[config.mk]
export PLATFORM = ihp-sg13g2
export DESIGN_NAME = ddr_rd_arbiter
export DESIGN_NICKNAME = d
export VERILOG_FILES = /design/src/rtl/ddr_rd_arbiter.sv
export SDC_FILE = /design/constraint.sdc
export NUM_CORES = 1
export LEC_CHECK = 0
export ABC_AREA = 1
export BUFFER_PORTS_ARGS = -buffer_cell sg13g2_buf_2
export CORE_AREA = 18 18 250 253
export CTS_CLUSTER_DIAMETER = 120
export DETAILED_ROUTE_END_ITERATION = 8
export DIE_AREA = 0 0 268 271
export SLEW_MARGIN = 20
export SYNTH_ARGS = -nofsm -noshare
export SYNTH_HDL_FRONTEND = slang
export SYNTH_SLANG_ARGS = --single-unit
[constraint.sdc]
create_clock -name clk -period 1.8 [get_ports clk]
set_input_delay 0.36 -clock clk [delete_from_list [all_inputs] [get_ports clk]]
set_output_delay 0.36 -clock clk [all_outputs]
set_load 0.01 [all_outputs]
[src/rtl/ddr_rd_arbiter.sv]
// ddr_rd_arbiter: shares one DDR read port among REQ_N burst loaders.
// Ports: req_* (per-requester burst requests), ddr_cmd_* (DDR read
// command), ddr_rd_* (DDR read data), rd_* (routed beats to the
// granted requester), busy. Clocked on clk with sync active-high rst.
// Macro DDR_RD_ARB_RR_EN selects round-robin; default is fixed priority.
module ddr_rd_arbiter #(
  parameter int REQ_N      = 4,
  parameter int DDR_W      = 256,
  parameter int DDR_ADDR_W = 32,
  parameter int BURST_W    = 16
) (
  input  logic                        clk,
  input  logic                        rst,
  input  logic [REQ_N-1:0]            req_valid,
  output logic [REQ_N-1:0]            req_ready,
  input  logic [REQ_N*DDR_ADDR_W-1:0] req_addr,
  input  logic [REQ_N*BURST_W-1:0]    req_len,
  output logic                        ddr_cmd_valid,
  input  logic                        ddr_cmd_ready,
  output logic [DDR_ADDR_W-1:0]       ddr_cmd_addr,
  output logic [BURST_W-1:0]          ddr_cmd_len,
  input  logic                        ddr_rd_valid,
  output logic                        ddr_rd_ready,
  input  logic [DDR_W-1:0]            ddr_rd_data,
  output logic [REQ_N-1:0]            rd_valid,
  input  logic [REQ_N-1:0]            rd_ready,
  output logic [DDR_W-1:0]            rd_data,
  output logic                        rd_last,
  output logic                        busy
);

  localparam int GW = (REQ_N > 1) ? $clog2(REQ_N) : 1;

  typedef enum logic [1:0] {
    S_IDLE,
    S_CMD,
    S_DATA
  } state_t;

  state_t r_state;
  state_t w_next;

  logic [GW-1:0]         r_gnt;
  logic [GW-1:0]         w_gnt;
  logic                  w_any;
  logic [DDR_ADDR_W-1:0] r_addr;
  logic [BURST_W-1:0]    r_len;
  logic [BURST_W-1:0]    r_beat_cnt;
  logic [DDR_ADDR_W-1:0] w_sel_addr;
  logic [BURST_W-1:0]    w_sel_len;
  logic                  w_accept;
  logic                  w_beat;

`ifdef DDR_RD_ARB_RR_EN
  logic [GW-1:0]        r_ptr;
  logic [GW-1:0]        w_start;
  logic [2*REQ_N-1:0]   w_dbl;
  logic [REQ_N-1:0]     w_rot;

  // Rotate the request vector so the search starts just after the
  // last winner; the first set bit of the rotated vector wins.
  assign w_start = (r_ptr == GW'(REQ_N-1)) ? '0 : r_ptr + 1'b1;
  assign w_dbl   = {req_valid, req_valid} >> w_start;
  assign w_rot   = w_dbl[REQ_N-1:0];

  always_comb begin
    w_any = 1'b0;
    w_gnt = '0;
    for (int i = 0; i < REQ_N; i++) begin
      if (!w_any && w_rot[i]) begin
        w_any = 1'b1;
        w_gnt = GW'((int'(w_start) + i) % REQ_N);
      end
    end
  end

  always_ff @(posedge clk) begin
    if (rst) begin
      r_ptr <= GW'(REQ_N-1);
    end else if (w_accept) begin
      r_ptr <= w_gnt;
    end
  end
`else
  always_comb begin
    w_any = 1'b0;
    w_gnt = '0;
    for (int i = 0; i < REQ_N; i++) begin
      if (!w_any && req_valid[i]) begin
        w_any = 1'b1;
        w_gnt = GW'(i);
      end
    end
  end
`endif

  always_comb begin
    w_sel_addr = '0;
    w_sel_len  = '0;
    for (int i = 0; i < REQ_N; i++) begin
      if (w_gnt == GW'(i)) begin
        w_sel_addr = req_addr[i*DDR_ADDR_W +: DDR_ADDR_W];
        w_sel_len  = req_len[i*BURST_W +: BURST_W];
      end
    end
  end

  always_comb begin
    w_next        = r_state;
    req_ready     = '0;
    ddr_cmd_valid = 1'b0;
    ddr_rd_ready  = 1'b0;
    rd_valid      = '0;
    rd_last       = 1'b0;
    w_accept      = 1'b0;
    w_beat        = 1'b0;
    unique case (r_state)
      S_IDLE: begin
        if (w_any) begin
          req_ready = REQ_N'(1) << w_gnt;
          w_accept  = 1'b1;
          // Zero-length requests are consumed without a command.
          if (w_sel_len != '0) w_next = S_CMD;
        end
      end
      S_CMD: begin
        ddr_cmd_valid = 1'b1;
        if (ddr_cmd_ready) w_next = S_DATA;
      end
      S_DATA: begin
        rd_valid = {REQ_N{ddr_rd_valid}} & (REQ_N'(1) << r_gnt);
        ddr_rd_ready = rd_ready[r_gnt];
        rd_last = (r_beat_cnt == r_len - 1'b1) && ddr_rd_valid;
        w_beat  = ddr_rd_valid && ddr_rd_ready;
        if (w_beat && rd_last) w_next = S_IDLE;
      end
      default: w_next = S_IDLE;
    endcase
  end

  always_ff @(posedge clk) begin
    if (rst) begin
      r_state    <= S_IDLE;
      r_gnt      <= '0;
      r_addr     <= '0;
      r_len      <= '0;
      r_beat_cnt <= '0;
    end else begin
      r_state <= w_next;
      if (w_accept) begin
        r_gnt  <= w_gnt;
        r_addr <= w_sel_addr;
        r_len  <= w_sel_len;
      end
      if (r_state == S_CMD && ddr_cmd_ready) begin
        r_beat_cnt <= '0;
      end else if (w_beat) begin
        r_beat_cnt <= r_beat_cnt + 1'b1;
      end
    end
  end

  assign ddr_cmd_addr = r_addr;
  assign ddr_cmd_len  = r_len;
  assign rd_data      = ddr_rd_data;
  assign busy         = (r_state != S_IDLE);

endmodule

[Yosys cells after proc, flatten, opt, wreduce, memory -nomap -nowiden]
Cells that the tools add are included.
Word-level totals
  bits in registers: 68
  output and inout port bits: 316
  word-level logic and storage cells: 68
  input bits: 460
Operators by class
  add/sub/neg operators: 2
  bitwise gates (word level): 1
  equality and inequality tests: 10
  magnitude comparators: 1
  shift-type cells: 2
  muxes and demuxes: 31
  reductions and logical operators: 16
Operators by type and width (count)
  two-way mux 32 bit: 4
  two-way mux 16 bit: 4
  adder 16 x 1 -> 16 bit (second input constant): 1
  equality test 16 bit: 1
  nonzero test 16 bit: 1
  subtractor 16 x 1 -> 16 bit (second input constant): 1
  two-way mux 1 bit: 12
  two-way mux 2 bit: 6
  two-way mux 4 bit: 3
  != test 2 bit (second input constant): 4
  << shifter 1 x 2 -> 4 bit (first input constant): 2
  logical AND 1 bit: 7
  equality test 2 bit (second input constant): 3
  one-hot mux 2 bit (3 select lines): 1
  bitwise AND 4 bit: 1
  equality test 2 x 1 -> 1 bit (second input constant): 2
  logical NOT 2 bit: 2
  AND reduction 4 bit: 1
  logical NOT 1 bit: 3
  less-than comparator 2 x 3 -> 1 bit (second input constant): 1
  binary-select mux 1 bit (select 2 bit): 1
  nonzero test 2 bit: 1
  OR reduction 2 bit: 1

[Logic depth before layout (Yosys ltp)]
Gate-level depths: netlist of the first run.
  word-level depth: 19
  depth in mapped cells: 18

[Least setup slack after synthesis of the first run]
No wires, ideal clock.
  path kind: register to output
  from: register r_len[0], in the netlist ddr_cmd_len[0]
  to: output port rd_last
  data required time: 1.440 ns
  cell stages (with the launch flop): 12
  setup slack: -0.003 ns
  data arrival time: 1.443 ns
  cells stage by stage: dfrbpq_1 -> nor2_2 -> nand4_1 -> nor3_2 -> nand4_1 -> nor3_2 -> nand4_1 -> nand2_1 -> nand2_1 -> nor3_2 -> nand2_1 -> nor3_1
Between the ends
  longest elaborated chain between the ends: 4
RTL lines
  start, declared: line 47  | logic [BURST_W-1:0] r_len;
  start signal, assigned: line 153  | r_len <= w_sel_len;
  subtractor 16 x 1 -> 16 bit: line 133  | rd_last = (r_beat_cnt == r_len - 1'b1) && ddr_rd_valid;
  equality test 16 bit: line 133
  logical AND 1 bit: line 133
  two-way mux 1 bit: line 117  | unique case (r_state)
  end, declared: line 28  | output logic rd_last,
No other way between the ends.

[Worst setup path in the final report of the first run]
  from: register r_len[1], in the netlist ddr_cmd_len[1]
  to: output port rd_last
Same word-level chain as after synthesis.

==> impl_metrics.yaml, run 1 <==
status:
  status: "finished, violations left"
  violations: "max-fanout violations, negative setup slack"
timing:
  setup_violations: 1
  layout_setup_ws_ns: -0.369
  relSlewSlack: 0.890
  skew_ns: 0.00831
  maxSlewViolCount: 0
  rsz0062_at_grt: "true"
  period_needed_ns: 2.17
  period_share: 1.21
  worst_pin_slew_ns: 0.276
  fmax_mhz: 461
  finalHoldViolCount: 0
  drv_fanout: 1
drt:
  wl_metal2_um: 16800
  drcViolationCount: 0
  wl_um: 39100
  num_vias: 6314
  dr_wl_metal4_um: 803
  firstDrtPassIters: 4
  ant_nets: 0
  drt_iter0_markers: 408
  wl_metal3_um: 20500
  via_per_inst: 5.71
  routedWlPerCell_um: 35.4
setup_path:
  critical_path.max_fanout: 3
  critPathKind: "reg2out"
  rr_worst_depth: 15
  end_kind: "primary output"
  worst_path_largest_cell_delay_ns: 0.19
  critPathRequiredTime_ns: 1.44
  cpMaxStageDelayCell: "dfrbpq_2"
  worstPathArrival_ns: 1.81
  crit_chain: "nor2_2 -> nand4_1 -> nor3_2 -> nand4_1 -> nor3_2 -> nand4_1 -> nand2_1 -> nand2_1 -> nor3_2 -> nand2_2 -> nor3_2 -> buf_2"
  reg2reg_from: "ddr_cmd_len[1]"
  reg2reg_setup_slack_ns: 0.01
  path_common_cell: "nor3_2"
  rr_endpoint: "r_state[1]"
  startpoint_type: "flop"
final_layout:
  layout.cells.non_filler: 1105
  layout.nets: 1555
  fill_cells: 3816
  n_antenna_cell: 0
  fin_area_um2: 12900
  layout-drive-gt1-share: 0.308
  syn2layout_area_growth_pct: 25.7
synthesis:
  synth_area_leaders: "dfrbpq_1 (32%), buf_1 (21%), nand2_1 (8.8%)"
  avgSynthCellArea_um2: 11.3
  yosysTopAreaCell: "dfrbpq_1"
  synth-seq-cells: 68
  synthTopCellsByCount: "buf_1 (290), nand2_1 (125), o21ai_1 (77)"
  synth_top_area_share: 0.325
  ys.flop_type: "dfrbpq_1"
  synth.distinct_cells: 30
  syn_inst: 907
  synth_seq_area_share: 0.325
  synth.cell_area_um2: 10300
  synth.most_common_cell: "buf_1"
  yosys_warnings: 1
power_and_ir_drop:
  leakage_nw: 2580
  peakVddDrop_uv: 8820
  powerDensity_nw_per_um2: 427
floorplan:
  well_tap_count: 0
  core_region_area_um2: 53300
  std_cell_rows: 61
  start_util: 0.192
  dieArea_um2: 72600
  die-height_um: 271
  pin_count: 776
  die-width_um: 268
place:
  dp_cells: 1074
  port_buffers: 263
  place.gp.congestion: 0.602
  post_dp_cell_area_um2: 12000
  dp.final_hpwl_um: 34200
clock_tree:
  clk_path_buf_depth: 2
  clock_latency_ns: 0.30
  cts_root_buffer: "buf_8"
  cts_tree: "built"
  cts_sinks: 68
  cts_hold_buffers: 0
  cts-htree-levels: 4
  numCtsBuffers: 17
  cts.clk_slew.worst_paths_ns: 0.03
grt:
  grt.overflow.total: 0
  grt_max_degree: 17
  antenna_found_initial: 0
  track_usage: 0.0682
  grt_first_pass_wirelength_um: 53700
  grt_pass1_vias: 6665
min_path:
  hold_start: "rst"
  worst_hold_path.endpoint: "r_state[1]"
  worstHoldPathType: "in2reg"
  min_path_cells: 2
run:
  cap_violations: 0
[worst max-delay path: cells and delay by family, from the launching register on]
family	cells	cell delay, ns
and+or+nand+nor	11	1.22
DFF	1	0.19
buffers and inverters	1	0.11
[logic make-up after synthesis]
family | synth area share
xor gates and xnor gates | 0.0212
other | 0.000707
DFF | 0.325
buffers and inverters | 0.252
and+or+nand+nor | 0.231
AOI/OAI and AO/OA | 0.170
[per-stage QoR]
stage                     setup WS (ns)  hold slack [ns]  setup TNS (ns)   util  power, mW
after global routing             -0.582            0.189          -0.767  0.242       5.78
final                            -0.369            0.208          -0.369  0.242       5.51
after detailed placement         -0.241            0.314           -1.29  0.226       3.56
after floorplan                 0.00272            0.293               0      -       3.11
after global placement           -0.128            0.308          -0.529  0.226       3.54
after CTS                        -0.405            0.179          -0.405  0.242       5.58
[final cells by class]
type | instances | area, um^2 | area share
tie cells | 68 | 494 | 0.0383
repair buffers | 394 | 3420 | 0.265
clock buffers | 17 | 749 | 0.0581
clock inverters | 12 | 65.3 | 0.00506
flip-flops and latches | 68 | 3330 | 0.258
inverters | 81 | 459 | 0.0356
multi-input cells | 465 | 4380 | 0.339
[state kept, by name (all words and copies together) (netlist names)]
name          flops
ddr_cmd_addr     32
ddr_cmd_len      16
r_beat_cnt       16
r_gnt             2
r_state           2
[cells in the final DEF, fill, tap and decap left out, drive strengths merged, types with 3 or more instances in the layout]
cell,synthesis,routed
buf,292,411
nand2,135,135
inv,81,93
o21ai,77,77
tiehi,1,68
dfrbpq,68,68
a21oi,49,49
nor2,44,44
nor3,28,28
nand4,24,24
a221oi,24,24
a22oi,22,22
nor2b,19,19
nand3,18,18
xnor2,15,15
nand2b,3,3
[power breakdown]
| part | total [mW] | internal [mW] | switching [mW] |
|---|---|---|---|
| combinational | 1.16 | 0.519 | 0.638 |
| clock | 1.97 | 1.35 | 0.619 |
| sequential | 2.38 | 2.28 | 0.0956 |
| total | 5.51 | 4.15 | 1.35 |
[layer usage]
| layer | global-route usage | share of wire |
|---|---|---|
| Metal3 | 0.132 | 0.52 |
| Metal4 | 0.00215 | 0.021 |
| Metal5 | 0.00672 | 0.026 |
| Metal2 | 0.130 | 0.43 |
[timing repair]
item | in CTS | in global routing
setup buffers | 2 | 1
pin swaps | 3 | 2
gates resized for setup | 6 | 3
endpoints found under the hold margin | 0 | 0
endpoints found under the setup margin | 2 | 4
cloned | 0 | 0
[worst max path at each step]
stage,to,slack [ns],cells after the start,startpoint
final,rd_last,-0.37,12,ddr_cmd_len[1]
after global routing,rd_last,-0.58,17,ddr_cmd_len[0]
after CTS,rd_last,-0.40,12,ddr_cmd_len[1]
after detailed placement,r_state[0],-0.24,17,req_valid[1]
after global placement,r_state[0],-0.13,17,req_valid[1]
after floorplan,rd_last,0.003,11,ddr_cmd_len[0]
(Power assumes the default switching activity.)
==> run 2, diff against run 1 <==
PLACE_DENSITY_LB_ADDON = 0.12   (was not set)
==> run 2 against run 1 <==
  * The run still ends with max-fanout violations, negative setup slack unresolved
  * Flip-flop and latch count unchanged
  * Critical path depth up 3
  * Global-route usage is 0.60 points higher
  * Critical endpoint unchanged
  * Die area stayed put
  * Largest cell class unchanged
==> impl_metrics.yaml, run 2 (same netlist as run 1, synthesis figures left out) <==
timing:
  layout_setup_ws_ns: -0.434
  finalHoldViolCount: 0
  tns_ns: -0.563
  maxSlewViolCount: 0
  rsz0062_at_grt: "true"
  setup_violations: 2
  fmax_mhz: 448
  worst_pin_slew_ns: 0.248
  skew_ns: 0.00680
  period_share: 1.24
  relSlewSlack: 0.901
  period_needed_ns: 2.23
  drv_fanout: 1
min_path:
  worstHoldPathType: "in2reg"
  min_path_cells: 2
  worst_hold_path.endpoint: "r_state[1]"
  hold_start: "rst"
drt:
  wl_metal3_um: 23900
  firstDrtPassIters: 4
  ant_nets: 0
  routedWlPerCell_um: 37.8
  num_vias: 6069
  drt_iter0_markers: 240
  via_per_inst: 5.48
  wl_um: 41800
  wl_metal2_um: 17200
  dr_wl_metal4_um: 509
  drcViolationCount: 0
power_and_ir_drop:
  leakage_nw: 2560
  p_total_mw: 5.52
  powerDensity_nw_per_um2: 426
  peakVddDrop_uv: 4560
floorplan:
  dieArea_um2: 72600
  die-height_um: 271
  pin_count: 776
  start_util: 0.192
  std_cell_rows: 61
  well_tap_count: 0
  core_region_area_um2: 53300
  die-width_um: 268
run:
  cap_violations: 0
grt:
  antenna_found_initial: 0
  grt_first_pass_wirelength_um: 57200
  grt_max_degree: 17
  track_usage: 0.0741
  grt.overflow.total: 0
  grt_pass1_vias: 6868
place:
  dp.final_hpwl_um: 36900
  place.gp.congestion: 0.621
  pre_cts_ws_ns: -0.133
  port_buffers: 263
  dp_cells: 1075
clock_tree:
  cts_root_buffer: "buf_8"
  cts.clk_slew.worst_paths_ns: 0.03
  cts-htree-levels: 4
  clock_latency_ns: 0.30
  clk_path_buf_depth: 2
  cts_sinks: 68
  cts_tree: "built"
  numCtsBuffers: 17
final_layout:
  largest_register_ff_count: 32
  layout-drive-gt1-share: 0.308
  layout.cells.non_filler: 1108
  final_cell_mix: "buf_2 (278), nand2_1 (123), buf_1 (110)"
  n_antenna_cell: 0
  finish.utilization: 0.243
  syn2layout_area_growth_pct: 26.2
  layout.nets: 1558
  final_common_cell: "buf_2"
setup_path:
  critPathRequiredTime_ns: 1.44
  critical_path.max_fanout: 3
  worstPathArrival_ns: 1.87
  critPathKind: "reg2out"
  reg2reg_from: "ddr_cmd_len[0]"
  end_kind: "primary output"
  rr_worst_depth: 19
  rr_endpoint: "r_state[1]"
  reg2reg_setup_slack_ns: -0.13
  critPathLaunch: "ddr_cmd_len[0]"
  startpoint_type: "flop"
status:
  violations: "max-fanout violations, negative setup slack"
  status: "finished, violations left"
## run 2: layer usage
layer   GRT usage  vias to the layer above  part of all wire
Metal2      0.136                     2876              0.41
Metal3      0.155                       88              0.57
Metal4    0.00155                        6             0.012
Metal5    0.00141                        -            0.0052
Metal1          -                     3099                 -
## run 2: critical path, cell delays in order (launching register included)
cell	delay, ns
dfrbpq_2	0.18
nor2_2	0.07
nand4_1	0.11
buf_1	0.10
nor3_2	0.10
nand4_1	0.12
buf_4	0.11
nor3_2	0.10
buf_2	0.11
nand2_1	0.06
nand2_1	0.05
xnor2_1	0.07
nor3_2	0.11
nand2_1	0.08
nor3_2	0.08
buf_2	0.10
## run 2: cell type report
| class | instances | area, um^2 |
|---|---|---|
| Fill cell | 3906 | 40400 |
| Multi-Input combinational cell | 465 | 4360 |
| Timing Repair Buffer | 397 | 3490 |
| Sequential cell | 68 | 3330 |
| Clock buffer | 17 | 749 |
| Tie cell | 68 | 494 |
| Inverter | 81 | 459 |
| Clock inverter | 12 | 65.3 |
## run 2: worst max-delay path by stage
| stage | end | cells after the start |
|---|---|---|
| after floorplan | rd_last | 11 |
| after global placement | rd_last | 17 |
| after detailed placement | r_state[0] | 15 |
| after CTS | rd_last | 15 |
| after global routing | rd_last | 15 |
| final | rd_last | 15 |
## run 2: where the power goes
group | internal [mW] | switching, mW | total [mW]
clock | 1.35 | 0.610 | 1.96
combinational | 0.529 | 0.651 | 1.18
sequential | 2.28 | 0.0950 | 2.38
total | 4.16 | 1.36 | 5.52
## run 2: metrics by stage
stage | instance area [um^2] | hold slack, ns
4_1_cts | 12900 | 0.192
6_report | 12900 | 0.222
3_5_place_dp | 12100 | 0.312
5_1_grt | 12900 | 0.206
2_1_floorplan | 10800 | 0.293
3_3_place_gp | 12100 | 0.313
## run 2: what timing repair did
action / 4_1_cts / 5_1_grt
hold buffers: 0 / 0
setup buffers: 0 / 4
endpoints found under the setup margin: 2 / 4
endpoints found under the hold margin: 0 / 0
resized for setup: 0 / 7
pin swaps: 2 / 9
